<file path="src/rtl/intersection_pkg.sv">
// intersection_pkg: state encoding, per-state lamp vectors and default phase durations
package intersection_pkg;
  typedef enum logic [2:0] {
    MAIN_G   = 3'd0,
    MAIN_Y   = 3'd1,
    ALLRED_1 = 3'd2,
    SIDE_G   = 3'd3,
    SIDE_Y   = 3'd4,
    PED_WALK = 3'd5,
    ALLRED_2 = 3'd6
  } state_t;
  typedef struct packed {
    logic main_g;
    logic main_y;
    logic main_r;
    logic side_g;
    logic side_y;
    logic side_r;
    logic walk;
  } lamps_t;
  localparam lamps_t L_MAIN_G  = 7'b100_001_0;
  localparam lamps_t L_MAIN_Y  = 7'b010_001_0;
  localparam lamps_t L_SIDE_G  = 7'b001_100_0;
  localparam lamps_t L_SIDE_Y  = 7'b001_010_0;
  localparam lamps_t L_WALK    = 7'b001_001_1;
  localparam lamps_t L_ALL_RED = 7'b001_001_0;
  localparam int DEF_CNT_W        = 8;
  localparam int DEF_GREEN_MIN    = 20;
  localparam int DEF_YELLOW_T     = 4;
  localparam int DEF_ALLRED_T     = 2;
  localparam int DEF_SIDE_GREEN_T = 10;
  localparam int DEF_WALK_T       = 8;
  function automatic lamps_t lamps_of(state_t s);
    case (s)
      MAIN_G:   return L_MAIN_G;
      MAIN_Y:   return L_MAIN_Y;
      SIDE_G:   return L_SIDE_G;
      SIDE_Y:   return L_SIDE_Y;
      PED_WALK: return L_WALK;
      default:  return L_ALL_RED;
    endcase
  endfunction
endpackage

</file>
<file path="src/rtl/phase_timer.sv">
// phase_timer: down-counter loaded with duration-1, advancing on tick, done on a tick at zero
module phase_timer #(
  parameter int CNT_W = 8
) (
  input  logic             i_clk,
  input  logic             i_load,
  input  logic [CNT_W-1:0] i_load_val,
  input  logic             i_tick,
  output logic             o_done
);
  logic [CNT_W-1:0] r_cnt;
  always_ff @(posedge i_clk)
    r_cnt <= i_load ? i_load_val : (i_tick && r_cnt != '0) ? r_cnt - 1'b1 : r_cnt;
  assign o_done = i_tick && r_cnt == '0;
endmodule

</file>
<file path="src/rtl/intersection_controller.sv">
// intersection_controller: main/side/pedestrian signal sequencer with round-robin request service
module intersection_controller
  import intersection_pkg::*;
#(
  parameter int CNT_W        = DEF_CNT_W,
  parameter int GREEN_MIN    = DEF_GREEN_MIN,
  parameter int YELLOW_T     = DEF_YELLOW_T,
  parameter int ALLRED_T     = DEF_ALLRED_T,
  parameter int SIDE_GREEN_T = DEF_SIDE_GREEN_T,
  parameter int WALK_T       = DEF_WALK_T
) (
  input  logic       i_clk,
  input  logic       i_reset,
  input  logic       i_tick,
  input  logic       i_side_req,
  input  logic       i_ped_btn,
  output logic       o_main_g,
  output logic       o_main_y,
  output logic       o_main_r,
  output logic       o_side_g,
  output logic       o_side_y,
  output logic       o_side_r,
  output logic       o_walk,
  output logic       o_ped_ack,
  output logic [2:0] o_state
);
  state_t           r_state, w_next;
  lamps_t           r_lamps;
  logic             r_side_pend, r_ped_pend, r_last_ped, r_green_exp;
  logic             w_done, w_load, w_serve_side, w_enter_side, w_enter_ped;
  logic [CNT_W-1:0] w_load_val;
  function automatic logic [CNT_W-1:0] dur_m1(state_t s);
    case (s)
      MAIN_G:   return CNT_W'(GREEN_MIN - 1);
      MAIN_Y:   return CNT_W'(YELLOW_T - 1);
      SIDE_Y:   return CNT_W'(YELLOW_T - 1);
      SIDE_G:   return CNT_W'(SIDE_GREEN_T - 1);
      PED_WALK: return CNT_W'(WALK_T - 1);
      default:  return CNT_W'(ALLRED_T - 1);
    endcase
  endfunction
  assign w_serve_side = r_side_pend && (!r_ped_pend || r_last_ped);
  always_comb begin
    w_next = r_state;
    case (r_state)
      MAIN_G:   if ((w_done || r_green_exp) && (r_side_pend || r_ped_pend)) w_next = MAIN_Y;
      MAIN_Y:   if (w_done) w_next = ALLRED_1;
      ALLRED_1: if (w_done) w_next = w_serve_side ? SIDE_G : r_ped_pend ? PED_WALK : ALLRED_2;
      SIDE_G:   if (w_done) w_next = SIDE_Y;
      SIDE_Y:   if (w_done) w_next = ALLRED_2;
      PED_WALK: if (w_done) w_next = ALLRED_2;
      ALLRED_2: if (w_done) w_next = MAIN_G;
      default:  w_next = ALLRED_2;
    endcase
  end
  assign w_load       = !i_reset || w_next != r_state;
  assign w_load_val   = !i_reset ? dur_m1(MAIN_G) : dur_m1(w_next);
  assign w_enter_side = w_next == SIDE_G && r_state != SIDE_G;
  assign w_enter_ped  = w_next == PED_WALK && r_state != PED_WALK;
  phase_timer #(.CNT_W(CNT_W)) u_timer (
    .i_clk      (i_clk),
    .i_load     (w_load),
    .i_load_val (w_load_val),
    .i_tick     (i_tick),
    .o_done     (w_done)
  );
  // Lamps are registered from the next state so they always match r_state.
  always_ff @(posedge i_clk) begin
    if (!i_reset) begin
      r_state     <= MAIN_G;
      r_lamps     <= L_MAIN_G;
      r_side_pend <= 1'b0;
      r_ped_pend  <= 1'b0;
      r_last_ped  <= 1'b1;
      r_green_exp <= 1'b0;
    end else begin
      r_state     <= w_next;
      r_lamps     <= lamps_of(w_next);
      r_side_pend <= !w_enter_side && (r_side_pend || (i_side_req && r_state != SIDE_G && r_state != SIDE_Y));
      r_ped_pend  <= !w_enter_ped && (r_ped_pend || (i_ped_btn && r_state != PED_WALK));
      if (w_enter_side || w_enter_ped) r_last_ped <= w_enter_ped;
      r_green_exp <= r_state == MAIN_G && w_next == MAIN_G && (r_green_exp || w_done);
    end
  end
  assign {o_main_g, o_main_y, o_main_r, o_side_g, o_side_y, o_side_r, o_walk} = r_lamps;
  assign o_ped_ack = r_ped_pend;
  assign o_state   = r_state;
endmodule

</file>
<file path="config.mk">
export PLATFORM = ihp-sg13g2
export DESIGN_NAME = intersection_controller
export DESIGN_NICKNAME = d
export VERILOG_FILES = /design/src/rtl/intersection_pkg.sv /design/src/rtl/phase_timer.sv /design/src/rtl/intersection_controller.sv
export SDC_FILE = /design/constraint.sdc
export NUM_CORES = 1
export LEC_CHECK = 0
export BUFFER_PORTS_ARGS = -buffer_cell sg13g2_buf_2
export CORE_MARGIN = 25
export CORE_UTILIZATION = 50
export CTS_BUF_LIST = sg13g2_buf_2
export DETAILED_ROUTE_END_ITERATION = 10
export GPL_TIMING_DRIVEN = 0
export PLACE_DENSITY = 0.71
export SYNTH_ARGS = -nofsm -noshare
export SYNTH_HDL_FRONTEND = slang
export SYNTH_HIERARCHICAL = 1
export SYNTH_SLANG_ARGS = --single-unit
export TNS_END_PERCENT = 50
</file>
<file path="constraint.sdc">
create_clock -name i_clk -period 2.4 [get_ports i_clk]
set_input_delay 0.12 -clock i_clk [delete_from_list [all_inputs] [get_ports i_clk]]
set_output_delay 0.12 -clock i_clk [all_outputs]
set_load 0.01 [all_outputs]
</file>
Word level (Yosys, flattened, before mapping):

Cells that the tools add are included.

* flip-flop bits (word level): 22
* bits of input ports: 5

* add/subtract/negate cells: 1
* equal/unequal tests: 14
* mux-type cells: 14
* reduce and logical (&&, ||, !) cells: 31

Operator list (count)
* one-hot mux 7 bit (5 select lines): 1
* two-way mux 8 bit: 3
* two-way mux 3 bit: 7
* one-hot mux 5 bit (4 select lines): 1
* one-hot mux 3 bit (6 select lines): 1
* equality test 3 bit (second input constant): 5
* logical AND 1 bit: 13
* equality test 3 x 2 -> 1 bit (second input constant): 3
* logical NOT 8 bit: 1
* nonzero test 8 bit: 1
* subtractor 8 x 1 -> 8 bit (second input constant): 1
* logical OR 1 bit: 7
* equality test 3 x 1 -> 1 bit (second input constant): 2
* logical NOT 3 bit: 2
* != test 3 bit (second input constant): 2
* logical NOT 1 bit: 4
* OR reduction 2 bit: 2
* != test 3 x 2 -> 1 bit (second input constant): 1
* != test 3 bit: 1
* two-way mux 2 bit: 1
* nonzero test 2 bit: 1

Depth between registers and ports, before layout:

Gate-level depths: netlist of the first run.

* depth in word-level cells: 11
* depth in mapped cells: 13
* gate-level depth less buffers: 11

Hierarchy:

The synthesis of the first run kept the hierarchy.

By module, submodules not included
* intersection_controller: area an instance 1549.5 um2, times used 1, cells an instance 97
* phase_timer: area an instance 850.8 um2, times used 1, cells an instance 54

Worst setup path after synthesis of the first run:

Ideal clock, no wire load.

* path type: reg2reg
* from: reg u_timer.r_cnt[2]
* to: reg u_timer.r_cnt[0]
* buffers on the path: 3
* period minus slack after synthesis: 1.880 ns
* data required time: 2.269 ns
* stages on the path, launching flop included: 14
* setup time: 0.131 ns
* path slack: 0.520 ns
* arrival: 1.749 ns
* cell sequence: dfrbpq_1 -> nor4_2 -> nand3b_1 -> nor2b_1 -> buf_16 -> nand2b_1 -> a21oi_1 -> or3_1 -> buf_4 -> nand2b_1 -> nand4_1 -> buf_1 -> a21oi_1 -> a22oi_1

* word-level cells in the longest chain between the ends: 9
* elaborated cells between the ends (all ways): 17
* classes of those cells: 1 x eq/ne; 8 x mux; 8 x reduce/logical

RTL lines
* from (decl): RTL line phase_timer.sv:11 `logic [CNT_W-1:0] r_cnt;`
* from (signal assigned): RTL line phase_timer.sv:13 `r_cnt <= i_load ? i_load_val : (i_tick && r_cnt != '0) ? r_cnt - 1'b1 : r_cnt;`
* logical NOT 8 bit (*): RTL line phase_timer.sv:14 `assign o_done = i_tick && r_cnt == '0;`
* logical AND 1 bit (*): RTL line phase_timer.sv:14
* named net w_done: RTL line intersection_controller.sv:30 `logic w_done, w_load, w_serve_side, w_enter_side, w_enter_ped;`
* logical OR 1 bit: RTL line intersection_controller.sv:46 `MAIN_G: if ((w_done || r_green_exp) && (r_side_pend || r_ped_pend)) w_next = MAIN_Y;`
* logical AND 1 bit: RTL line intersection_controller.sv:46
* two-way mux 3 bit: RTL line intersection_controller.sv:46
* one-hot mux 3 bit (6 select lines) (*): RTL line intersection_controller.sv:45 `case (r_state)`
* != test 3 bit (*): RTL line intersection_controller.sv:56 `assign w_load = !i_reset || w_next != r_state;`
* logical OR 1 bit (*): RTL line intersection_controller.sv:56
* named net w_load: RTL line intersection_controller.sv:30
* two-way mux 8 bit or nonzero test 2 bit (tied branches)

The timed path passes the listed nets; every way through them passes the cells marked *.
A chain may end at the register's enable or synchronous reset.

Worst setup path in the final report of the first run:

* from: reg u_timer.r_cnt[2]
* to: reg u_timer.r_cnt[2]

The elaborated chain is that of the path after synthesis.

==> results, run 1 <==
- For the worst setup path, the data arrival time is 2.24 ns.
- The area of the core is 4410 µm².
- The clock transition at the registers of the reported paths is 0.08 ns.
- The critical path launch point type is a flop.
- The number of cells on the worst reg-to-reg path is 15.
- The number of global-route vias before repair was 1157.
- Leaving out fill and tap cells, the most frequent cell in the layout is sg13g2_tiehi.
- The synthesized netlist occupies a cell area of 2400 µm².
- The mean number of vias per cell is 5.65.
- The port buffer count is 15.
- The clock period minus final worst setup slack is 2.17 ns.
- Setup repair after global routing left no endpoint under its margin.
- Across all hold checks on the routed design, the worst slack comes to 0.0916 ns.
- The filler cells instantiated in the layout total 243.
- The number of nets at the end of the flow is 208.
- The reg-to-reg critical path startpoint is u_timer/r_cnt[2].
- The number of warnings printed during yosys synthesis is 4.
- The routability-driven placement congestion ratio is 0.505.
- For this floorplan the total number of well-tap instances is 0.
- After synthesis the netlist holds a flip-flop and latch count of 22.
- Relative to the synthesized area, the layout overhead comes to 17.2%.
- For this design the ratio of total power to cell area is 239 nW/µm².
- The worst pin sits at a relative slew slack of 83.5%.
- The count of maximum capacitance violations is 0.
- After detailed routing, the number of remaining DRC violations is 0.
- The worst hold path terminates at o_ped_ack.
- Once the floorplan was initialized, standard cells occupied 54.4% of the core.
- The number of max-slew violations in the final report came to 0.
- The critical path required time is 2.47 ns.
- The peak clock frequency supported by timing is 461 MHz.
- Once layout is done, the placed cells without fillers occupy 2810 µm².
- Counting every sink on the clock net gives 22.
- 16 I/O pins were placed.
- The period utilization is 90.4%.
- Entering global routing, the biggest net connects 9 pins.
- The total inserted antenna cells is 0.
- Of all nets on the critical path, the largest fanout is 8.
- The standard-cell row count is 17.
- The average detailed-routed wire length per instance is 20.2 µm.
- Counting distinct cell types in the post-synthesis netlist gives 34.
- The H-tree generated during clock tree synthesis spans 2 levels.
- In the global route stage, overall resource usage came out at 4.29%.
- The clock reaches the later pin of the worst-skew pair after 0.20 ns.
- The initial antenna violation count came to 0.
- The aggregate negative setup slack is 0 ns.
- The buffer depth of the longest clock path is 2.
- The clock arrives with 0.0155 ns of skew.
- The final-report hold violation count is 0.
- The first-pass GRT wire length is 6850 µm.
- The leakage component of the power is 0.111 µW.
- The routed design has 4110 µm of wire.
- The type of the most critical hold path is in2reg.
- The overall die height is 119 µm.
- Setup violations remaining at the end of the flow were counted as 0.
- The post-detailed-placement half-perimeter wirelength is 3190 µm.
- The worst-case IR drop observed on VDD is 2.25 mV.
- The master cell of the clock root buffer is sg13g2_buf_2.
- The clock tree from TritonCTS is built.
- For the pin with the worst max-slew slack, the measured transition is 0.414 ns.
- For this run, the register share of the synthesized area comes to 44.9%.
- After global routing the overflow that remains totals 0.
- The worst setup path is captured at a flop.
- The run finished with clean final reports.
- Before antenna repair, the detailed router went through 4 iterations.
- The number of buffers created by CTS is 5.
- The endpoint of the worst register-to-register path is u_timer/r_cnt[2].
- The classification of the worst setup path is reg2reg.
- The mean cell area of the mapped netlist is 15.9 µm².
- The remaining number of nets flagged by the antenna check after routing is 0.
- The critical hold path startpoint is i_ped_btn.
- The top cell types in the final layout, fill and taps aside, are 23 x sg13g2_tiehi, 22 x sg13g2_dfrbpq_1, 20 x sg13g2_buf_2.
- Of the cells placed in the final design, the portion with a size suffix greater than 1 is 16.7%.
- The die covers 14200 µm².
- The detailed router placed 1146 vias in this run.
- The max-fanout violation count is 0.
- The internal reg-to-reg setup slack is 0.23 ns.
- In this run the horizontal extent of the chip is 119 µm.
- In this run the cell area measured after placement is 2740 µm².
- The synthesized netlist cell count is 151.
- In this run, post-CTS hold repair placed 0 buffers.
- Along the worst hold path, the cell count comes to 3.
- In this run, the number of DRC markers left after iteration 0 of detailed routing was 74.
## critical path, stage by stage (launching register included)
cell and delay [ns]:
sg13g2_dfrbpq_1 0.22, sg13g2_nor4_2 0.17, sg13g2_nand3b_1 0.17, sg13g2_nor2b_2 0.14
sg13g2_buf_16 0.11, sg13g2_buf_1 0.17, sg13g2_nand2b_1 0.11, sg13g2_a21oi_1 0.05
sg13g2_or3_1 0.16, sg13g2_buf_4 0.10, sg13g2_nand2b_1 0.04, sg13g2_nand4_1 0.17
sg13g2_buf_1 0.13, sg13g2_buf_1 0.14, sg13g2_nor2b_1 0.09, sg13g2_a22oi_1 0.07
## state kept, by name, summed over array words and instances, names as in the netlist
name,count
u_timer/r_cnt,8
o_state,3
o_main_g,1
o_main_r,1
o_main_y,1
o_ped_ack,1
o_side_g,1
o_side_r,1
o_side_y,1
o_walk,1
r_green_exp,1
r_last_ped,1
r_side_pend,1
## metal layers
layer / part of all wire (%) / routed length (µm) / global-route usage [%] / vias up
Metal1: - / - / - / 606
Metal2: 48 / 1990 / 10.5 / 490
Metal3: 46 / 1870 / 7.06 / 50
Metal4: 6.0 / 247 / 0 / 0
Metal5: 0 / 0 / 0 / -
## synthesized netlist by cell type (all sizes together)
master | n | area share (%)
and2 | 8 | 3.0
or2 | 4 | 1.6
nor4 | 3 | 2.3
nor3 | 8 | 3.6
dfrbpq | 22 | 45
or4 | 1 | 0.60
inv | 10 | 2.3
a22oi | 4 | 1.8
o21ai | 13 | 4.9
tielo | 1 | 0.30
or3 | 2 | 1.1
buf | 6 | 5.7
nor2 | 13 | 3.9
nand3 | 1 | 0.38
nand2b | 12 | 4.5
xor2 | 1 | 0.60
nor2b | 6 | 2.4
nand4 | 1 | 0.45
tiehi | 2 | 0.60
nand2 | 6 | 2.0
a21o | 1 | 0.53
mux2 | 4 | 3.0
a21oi | 16 | 6.0
a221oi | 2 | 1.2
nand3b | 4 | 2.1
## timing repair
action	in CTS	in global routing
resized for setup	0	1
pin swaps	0	1
setup buffers	1	1
endpoints found under the setup margin	4	7
hold endpoints to repair	0	0
## per-stage QoR
step                cells  setup WS, ns  utilization (%)  total power [µW]
finish                203         0.230             63.8               672
detailed placement    194        -0.124             62.1               559
CTS                   202        0.0787             63.6               679
global route          203        0.0303             63.8               699
global placement      189         0.194             61.3               557
floorplan             174         0.520                -               546
## logic make-up after synthesis
group,share of synthesized area [%]
flip-flops,44.9
XOR/XNOR,0.605
buffers and inverters,8.01
AND/OR/NAND/NOR,28.0
AO/OA/AOI/OAI,14.5
other,0.907
multiplexers,3.02
## how the worst max path moves through the flow
stage,cells after the start,from,slack (ns),end
after CTS,15,u_timer/r_cnt[2],0.08,u_timer/r_cnt[4]
after global placement,13,u_timer/r_cnt[2],0.19,u_timer/r_cnt[3]
final,15,u_timer/r_cnt[2],0.23,u_timer/r_cnt[2]
after detailed placement,15,u_timer/r_cnt[2],-0.12,u_timer/r_cnt[1]
after floorplan,13,u_timer/r_cnt[2],0.52,u_timer/r_cnt[0]
after global routing,15,u_timer/r_cnt[2],0.03,u_timer/r_cnt[4]
## power breakdown
part | total, µW | internal [µW] | switching, µW
Clock | 121 | 44.2 | 76.2
Sequential | 507 | 497 | 9.89
Combinational | 45.1 | 21.6 | 23.5
Total | 672 | 562 | 110
## area by class of cell
type | count | area (µm²) | share of cell area (%)
multi-input cells | 110 | 1110 | 39.5
flip-flops and latches | 22 | 1080 | 38.3
tie cells | 26 | 189 | 6.71
repair buffers | 22 | 187 | 6.64
plain buffers | 6 | 138 | 4.90
inverters | 10 | 54.4 | 1.93
clock buffers | 5 | 45.4 | 1.61
clock inverters | 2 | 10.9 | 0.387
Note: power is estimated with default switching activity, not from simulation.
==> run 2, diff against run 1 <==
- ABC_AREA: default -> 1
- CORE_UTILIZATION: 50 -> 55
- PLACE_DENSITY: 0.71 -> 0.77
==> run 2 against run 1 <==
Synthesized cell count rose by 20%; critical path depth rose by 4; maximum frequency fell by 5.2%; hold slack improved by 0.025 ns; wire length rose by 23%; setup slack got worse by 0.12 ns; largest cell class unchanged.
==> results, run 2 <==
- The fraction of the yosys area taken by sequential cells was 44.2% (was 44.9%).
- The number of well taps is 0 (unchanged).
- The number of buffers added to fix hold violations after cts was 0 (unchanged).
- The total setup violations reported at the end of the flow is 0 (unchanged).
- The max-fanout violation count came to 0 (unchanged).
- The initial antenna violation count came to 0 (unchanged).
- Largest cells by area after synthesis: sg13g2_dfrbpq_1 44%, sg13g2_nand2_1 12%, sg13g2_nand3_1 6.3%, sg13g2_nor2_1 5.4%, sg13g2_o21ai_1 4.1% (was sg13g2_dfrbpq_1 45%, sg13g2_a21oi_1 6.0%, sg13g2_o21ai_1 4.9%, sg13g2_nand2b_1 4.5%, sg13g2_nor2_1 3.9%).
- The number of warnings printed during yosys synthesis was 4 (unchanged).
- The combinational cell fraction of total power is 18.8% (was 6.7%).
- The number of max-slew violations in the final report is 0 (unchanged).
- The first-pass GRT wire length is 7940 µm (was 6850 µm).
- The reg-to-reg critical path startpoint was u_timer/r_cnt[1] (was u_timer/r_cnt[2]).
- The CTS sink count is 22 (unchanged).
- The area share of the leading cell type in the synthesized netlist is 44.2% (was 44.9%).
- The count of buffer and inverter cells on the critical path is 6 (was 5).
- The fraction of power consumed by the clock network was 14.7% (was 17.9%).
- The number of cells traversed by the worst register-to-register path is 19 (was 15).
- The endpoint of the most critical setup path is u_timer/r_cnt[0] (was u_timer/r_cnt[2]).
- The number of nets at the end of the flow is 265 (was 208).
- The data arrival time of the critical path was 2.37 ns (was 2.24 ns).
- The peak clock frequency supported by timing is 437 MHz (was 461 MHz).
- The internal power contribution is 647 µW (was 562 µW).
- The mean cell area of the mapped netlist is 13.5 µm² (was 15.9 µm²).
- The largest net degree at the start of global routing is 9 (unchanged).
- The internal reg-to-reg setup slack is 0.11 ns (was 0.23 ns).
- The buffer depth of the longest clock path is 2 (unchanged).
- The net switching fraction of the power came to 23.1% (was 16.3%).
- The netlist area before placement came to 2440 µm² (was 2400 µm²).
- The register with the highest flop count was u_timer/r_cnt (unchanged).
- The worst max-slew margin expressed relative to the limit is 90.8% (was 83.5%).
- The port buffer count was 15 (unchanged).
- The capturing element type of the critical path was a flop (unchanged).
- The biggest fanout along the worst timing path was 8 (unchanged).
- The measured slew at the worst slew-check pin was 0.230 ns (was 0.414 ns).
- The most repeated cell in the gate-level netlist after synthesis is sg13g2_nand2_1 (was sg13g2_dfrbpq_1).
- The iteration count of the initial detailed-routing pass is 4 (unchanged).
- The number of DRC violations after detailed-routing iteration 0 was 128 (was 74).
- The period utilization is 95.4% (was 90.4%).
- The average detailed-routed wire length per instance was 19.4 µm (was 20.2 µm).
- The synthesized netlist cell count is 181 (was 151).
- The level count of the clock H-tree is 2 (unchanged).
- The layout-stage area growth over the synthesis result came to 26.7% (was 17.2%).
- The clock tree from TritonCTS was built (unchanged).
- The power per standard cell area is 273 nW/µm² (was 239 nW/µm²).
- Commonest cells in the synthesized netlist: 40 x sg13g2_nand2_1, 22 x sg13g2_dfrbpq_1, 18 x sg13g2_nor2_1 (was 22 x sg13g2_dfrbpq_1, 16 x sg13g2_a21oi_1, 13 x sg13g2_nor2_1, 13 x sg13g2_o21ai_1, 12 x sg13g2_nand2b_1).
- The commonest register cell after synthesis is sg13g2_dfrbpq_1 (unchanged).
- The post-synthesis register bit count is 22 (unchanged).
- The source of the critical timing path is u_timer/r_cnt[1] (was u_timer/r_cnt[2]).
- The final wirelength is 5050 µm (was 4110 µm).
- The number of placed cells counting well taps is 223 (was 194).
- The count of maximum capacitance violations was 0 (unchanged).
- The clock latency of the later-clocked register in the worst-skew pair is 0.21 ns (was 0.20 ns).
- The family of cells with the greatest summed delay on the critical path is simple AND/OR/NAND/NOR gates (unchanged).
- The final-report hold violation count came to 0 (unchanged).
- The area of the core is 4230 µm² (was 4410 µm²).
- The standard-cell row count came to 17 (unchanged).
- The type of the most critical hold path is in2reg (unchanged).
- The global-route total usage across every layer is 5.19% (was 4.29%).
- The clock transition at the registers of the reported paths came to 0.07 ns (was 0.08 ns).
- The number of buffers created by CTS is 5 (unchanged).
- The total net switching power was 194 µW (was 110 µW).
- The flip-flop count of the largest register, all copies and words added is 8 (unchanged).
- The library cell contributing the largest single delay on the critical path is sg13g2_dfrbpq_2 (was sg13g2_dfrbpq_1).
- The DRC violation count after routing is 0 (unchanged).
- The total inserted antenna cells was 0 (unchanged).
- Worst-path cell chain: nor2_2 > nand3_1 > nor3_2 > nand3_1 > nor2_2 > buf_1 > nor2_1 > nor3_1 > nor2_2 > nand2_2 > xnor2_1 > nand4_1 > buf_8 > buf_4 > inv_4 > buf_2 > buf_8 > nand3_1 > nand2_1 (was nor4_2 > nand3b_1 > nor2b_2 > buf_16 > buf_1 > nand2b_1 > a21oi_1 > or3_1 > buf_4 > nand2b_1 > nand4_1 > buf_1 > buf_1 > nor2b_1 > a22oi_1).
- The routability-driven placement congestion ratio is 0.465 (was 0.505).
- The remaining number of nets flagged by the antenna check after routing is 0 (unchanged).
- The maximum cell stage delay along the critical path is 0.21 ns (was 0.22 ns).
- The post-detailed-placement half-perimeter wirelength was 3390 µm (was 3190 µm).
- The commonest non-fill, non-tap cell in the layout is sg13g2_nand2_1 (was sg13g2_tiehi).
- The number of global-route vias before repair was 1336 (was 1157).
- The share of final-layout standard cells stronger than drive strength 1 was 20.8% (was 16.7%).
- The effective utilization at floorplan is 57.7% (was 54.4%).
- The remaining global-route overflow is 0 (unchanged).
- The critical path required time came to 2.48 ns (was 2.47 ns).
- The final cell count without fillers is 260 (was 203).
- The largest area contributor in the netlist is sg13g2_dfrbpq_1 (unchanged).
- Status: complete, no violations (unchanged).
- The number of I/O pins was 16 (unchanged).
- The clock period minus final worst setup slack was 2.29 ns (was 2.17 ns).
- The endpoint of the worst register-to-register path is u_timer/r_cnt[0] (was u_timer/r_cnt[2]).
- Most frequent cells in the layout: 39 x sg13g2_nand2_1, 32 x sg13g2_buf_1, 23 x sg13g2_tiehi (was 23 x sg13g2_tiehi, 22 x sg13g2_dfrbpq_1, 20 x sg13g2_buf_2).
- The total number of vias came to 1377 (was 1146).
- The master cell of the clock root buffer is sg13g2_buf_2 (unchanged).
- The largest clock skew in the final design is 0.0163 ns (was 0.0155 ns).
- The classification of the worst setup path was reg2reg (unchanged).
- The leakage component of the power is 0.0847 µW (was 0.111 µW).
- The overall die height is 117 µm (was 119 µm).
- The number of distinct library cell variants in the gate-level netlist after synthesis is 24 (was 34).
- The end-of-flow core utilization is 73.0% (was 63.8%).
- The overall die width is 117 µm (was 119 µm).
- The largest vdd supply drop is 2.85 mV (was 2.25 mV).
- The worst hold slack came to 0.117 ns (was 0.0916 ns).
- The die area is 13600 µm² (was 14200 µm²).
- The critical path launch point type is a flop (unchanged).
- The mean number of vias per cell is 5.30 (was 5.65).
- The power share of the sequential group was 66.4% (was 75.4%).
- The depth of the critical timing path with buffers and inverters included is 19 (was 15).
[run 2: changes by cell type after synthesis, moves of 5 or more]
cell,previous run,this run
sg13g2_nand2_2,1,7
sg13g2_and2_1,8,1
sg13g2_a21oi_1,16,5
sg13g2_nor2_2,0,5
sg13g2_nand2_1,5,40
sg13g2_inv_2,0,5
sg13g2_nor2_1,13,18
sg13g2_nand2b_1,12,1
sg13g2_nand3_1,1,17
sg13g2_inv_1,10,17
[run 2: stage by stage]
| step | setup slack (ns) | cell area, µm² | total power [µW] | setup TNS (ns) |
|---|---|---|---|---|
| final | 0.111 | 3090 | 841 | 0 |
| after global routing | -0.0187 | 3090 | 879 | -0.0275 |
| after CTS | 0.00257 | 3040 | 823 | 0 |
| after detailed placement | -0.295 | 2770 | 691 | -1.99 |
| after global placement | 0.0169 | 2740 | 683 | 0 |
| after floorplan | 0.351 | 2600 | 658 | 0 |
[run 2: power groups by stage]
| stage | logic [µW] | registers [µW] | clock network (µW) |
|---|---|---|---|
| finish | 159 | 559 | 124 |
| global route | 176 | 560 | 143 |
| CTS | 138 | 558 | 127 |
| detailed placement | 125 | 566 | 0 |
| global placement | 119 | 564 | 0 |
| floorplan | 97.6 | 561 | 0 |
[run 2: how the worst min path moves through the flow]
stage / start / endpoint / cells after the start
final: i_reset / o_ped_ack / 3
after global routing: i_reset / o_ped_ack / 3
after CTS: i_reset / o_ped_ack / 3
after detailed placement: u_timer/r_cnt[7] / u_timer/r_cnt[7] / 2
after global placement: r_side_pend / r_side_pend / 2
after floorplan: i_reset / o_ped_ack / 2
[run 2: routing by layer]
metal | routed length (µm) | GRT usage, % | vias to the layer above
Metal1 | - | - | 720
Metal2 | 2770 | 13.7 | 598
Metal3 | 1980 | 7.43 | 59
Metal4 | 308 | 0.473 | 0
Metal5 | 0 | 0 | -
[run 2: worst min-delay path: cells and delay by family]
family	cells	cell delay (ns)
buffers and inverters	1	0.08
AND/OR/NAND/NOR	1	0.05
AO/OA/AOI/OAI	1	0.03
[run 2: what timing repair did]
action	CTS	global route
endpoints found under the setup margin	8	8
gates resized for setup	4	8
pin swaps	4	7
setup buffers	28	8
[run 2: cells by family (layout without fill, tap and decap cells)]
logic type	count (synthesis)	in the layout	share of synthesized area, %
compound gates	16	16	5.96
other cells	3	26	0.894
flops	22	22	44.2
simple gates	110	110	39.2
xor+xnor	3	3	1.79
buf+inv	27	83	7.89
[run 2: layout make-up]
| type | instances | area (µm²) |
|---|---|---|
| fill | 219 | 1140 |
| sequential | 22 | 1080 |
| tie | 26 | 189 |
| timing repair buffer | 49 | 406 |
| multi-input combinational | 129 | 1160 |
| clock buffer | 5 | 45.4 |
| clock inverter | 2 | 10.9 |
| inverter | 25 | 165 |
| buffer | 2 | 32.7 |
==> run 3, diff against run 2 <==
- CORE_UTILIZATION: 55 -> 60
- PLACE_DENSITY: 0.77 -> 0.83
==> run 3 against run 2 <==
Critical path depth grew 6; count of clock-buffer cells in the layout stayed put; die area fell by 4.8%; sequential share of layout area grew 0.083 points; clock power about the same; sequential cell count unchanged; register-to-register slack got worse by 0.02 ns; hold slack got worse by 0.034 ns.
==> results, run 3 (synthesized netlist as in run 2, its figures left out) <==
- The power per standard cell area is 271 nW/µm² (was 273 nW/µm²).
- Status: complete, no violations (unchanged).
- The area of the core is 3800 µm² (was 4230 µm²).
- The number of buffers created by CTS is 5 (unchanged).
- The clock latency of the later-clocked register in the worst-skew pair came to 0.21 ns (about the same).
- The overall die width is 114 µm (was 117 µm).
- The register with the highest flop count was u_timer/r_cnt (unchanged).
- The total routed wire length on the Metal2 layer is 2250 µm (was 2770 µm).
- The die area is 12900 µm² (was 13600 µm²).
- The global-route total usage across every layer was 5.06% (was 5.19%).
- The iteration count of the initial detailed-routing pass was 4 (unchanged).
- The total number of vias is 1419 (was 1377).
- The final-report hold violation count came to 0 (unchanged).
- The number of global-route vias before repair came to 1330 (was 1336).
- The overall die height is 114 µm (was 117 µm).
- The classification of the worst setup path is reg2reg (unchanged).
- The first-pass GRT wire length is 7340 µm (was 7940 µm).
- The standard-cell row count is 16 (was 17).
- The post-route cell area is 3080 µm² (was 3090 µm²).
- The mean number of vias per cell is 5.48 (was 5.30).
- The number of max-slew violations in the final report is 0 (unchanged).
- The critical path required time is 2.49 ns (was 2.48 ns).
- The number of nets at the end of the flow is 264 (was 265).
- Most frequent cells in the layout: 40 x sg13g2_nand2_1, 31 x sg13g2_buf_1, 23 x sg13g2_tiehi (was 39 x sg13g2_nand2_1, 32 x sg13g2_buf_1, 23 x sg13g2_tiehi).
- The number of DRC violations after detailed-routing iteration 0 came to 89 (was 128).
- The clock transition at the registers of the reported paths came to 0.07 ns (about the same).
- The layout-stage area growth over the synthesis result came to 26.4% (was 26.7%).
- The post-placement setup slack came to -0.286 ns (was -0.295 ns).
- The largest clock skew in the final design came to 0.0144 ns (was 0.0163 ns).
- The post-detailed-placement half-perimeter wirelength is 3220 µm (was 3390 µm).
- The average detailed-routed wire length per instance came to 18.4 µm (was 19.4 µm).
- The flip-flop count of the largest register, all copies and words added was 8 (unchanged).
- The remaining global-route overflow is 0 (unchanged).
- The commonest non-fill, non-tap cell in the layout is sg13g2_nand2_1 (unchanged).
- The number of fill cells is 164 (was 219).
- The share of final-layout standard cells stronger than drive strength 1 is 20.8% (about the same).
- The leakage component of the power came to 0.0628 µW (was 0.0847 µW).
- The CTS sink count is 22 (unchanged).
- The effective utilization at floorplan is 64.1% (was 57.7%).
- The DRC violation count after routing is 0 (unchanged).
- The worst path setup slack after routing was 0.0942 ns (was 0.111 ns).
- The peak clock frequency supported by timing is 434 MHz (was 437 MHz).
- The clock tree from TritonCTS is built (unchanged).
- The initial antenna violation count was 0 (unchanged).
- The largest net degree at the start of global routing is 9 (unchanged).
- The capturing element type of the critical path is a flop (unchanged).
- The final cell count without fillers is 259 (was 260).
- The biggest fanout along the worst timing path is 4 (was 8).
- The level count of the clock H-tree is 2 (unchanged).
- The number of buffers added to fix hold violations after cts came to 0 (unchanged).
- The count of maximum capacitance violations is 0 (unchanged).
- The number of well taps is 0 (unchanged).
- The type of the most critical hold path is in2reg (unchanged).
- The worst max-slew margin expressed relative to the limit is 90.9% (was 90.8%).
- The instance area at placement is 2770 µm² (unchanged).
- The total inserted antenna cells came to 0 (unchanged).
- The number of placed cells counting well taps is 223 (unchanged).
- The routability-driven placement congestion ratio is 0.486 (was 0.465).
- The measured slew at the worst slew-check pin came to 0.228 ns (was 0.230 ns).
- The buffer depth of the longest clock path is 2 (unchanged).
- The total setup violations reported at the end of the flow is 0 (unchanged).
- The sequential cell area in the final layout is 1080 µm² (unchanged).
- The master cell of the clock root buffer was sg13g2_buf_2 (unchanged).
- The routed length on Metal3 is 2050 µm (was 1980 µm).
- The clock period minus final worst setup slack is 2.31 ns (was 2.29 ns).
- The routed length on Metal4 is 431 µm (was 308 µm).
- The final wirelength is 4760 µm (was 5050 µm).
- The remaining number of nets flagged by the antenna check after routing came to 0 (unchanged).
- The total power consumption of the routed design was 835 µW (was 841 µW).
- The number of I/O pins is 16 (unchanged).
- The period utilization was 96.1% (was 95.4%).
- The max-fanout violation count is 0 (unchanged).
- The footprint of the multi-input gates is 1160 µm² (unchanged).
- The data arrival time of the critical path is 2.40 ns (was 2.37 ns).
- The critical path launch point type is a flop (unchanged).
- The port buffer count was 15 (unchanged).
- The aggregate negative setup slack is 0 ns (unchanged).
- The largest vdd supply drop is 2.42 mV (was 2.85 mV).
[run 3: per-layer routing]
layer	track usage, %	share of wire, %	vias up
Metal1	-	-	718
Metal2	12.4	47	607
Metal3	8.16	43	91
Metal4	0.225	9.1	3
Metal5	0	0.57	-
[run 3: cell type report]
class	instances	area share, %
Inverter	25	5.36
Tie cell	26	6.13
Sequential cell	22	35.1
Multi-Input combinational cell	129	37.5
Clock inverter	2	0.354
Clock buffer	5	1.47
Buffer	2	1.06
Timing Repair Buffer	48	13.0
[run 3: worst max-delay path, cell delays in order, from the launching register on]
cell,delay (ns)
sg13g2_dfrbpq_2,0.21
sg13g2_nor2_2,0.09
sg13g2_nand3_1,0.13
sg13g2_nor3_2,0.12
sg13g2_nand3_1,0.12
sg13g2_nor2_2,0.09
sg13g2_inv_2,0.06
sg13g2_nor2_2,0.06
sg13g2_nand3b_1,0.12
sg13g2_buf_1,0.09
sg13g2_buf_1,0.07
sg13g2_buf_1,0.07
sg13g2_buf_1,0.06
sg13g2_buf_1,0.06
sg13g2_buf_1,0.07
sg13g2_buf_1,0.08
sg13g2_buf_1,0.07
sg13g2_buf_1,0.06
sg13g2_buf_1,0.06
sg13g2_buf_1,0.06
sg13g2_buf_1,0.06
sg13g2_buf_1,0.08
sg13g2_nor2b_1,0.07
sg13g2_nand4_1,0.06
sg13g2_nand2_1,0.09
sg13g2_nor2b_1,0.06
[run 3: metrics by stage]
stage | hold WS (ns) | util, %
after floorplan | 0.206 | -
after global placement | 0.298 | 72.0
after detailed placement | 0.307 | 72.8
after CTS | 0.0807 | 78.1
after global routing | 0.0608 | 81.0
final | 0.0826 | 81.0
[run 3: what timing repair did]
item                       CTS  global route
setup buffers               18            12
pin swaps                    5            10
setup endpoints to repair    8            12
resized for setup            4             8
[run 3: worst paths after layout]
kind,startpoint,to,slack (ns),cells past startpoint
hold reg to reg,r_side_pend,r_side_pend,0.32,2
setup / recovery,u_timer/r_cnt[0],o_side_y,0.09,25
hold / removal,i_reset,o_ped_ack,0.08,3
setup reg to reg,u_timer/r_cnt[0],o_side_y,0.09,25
[run 3: report_power, final]
part / switching [µW] / internal [µW]
registers: 22.1 / 536
clock network: 77.7 / 44.1
logic: 90.4 / 64.9
total: 190 / 645
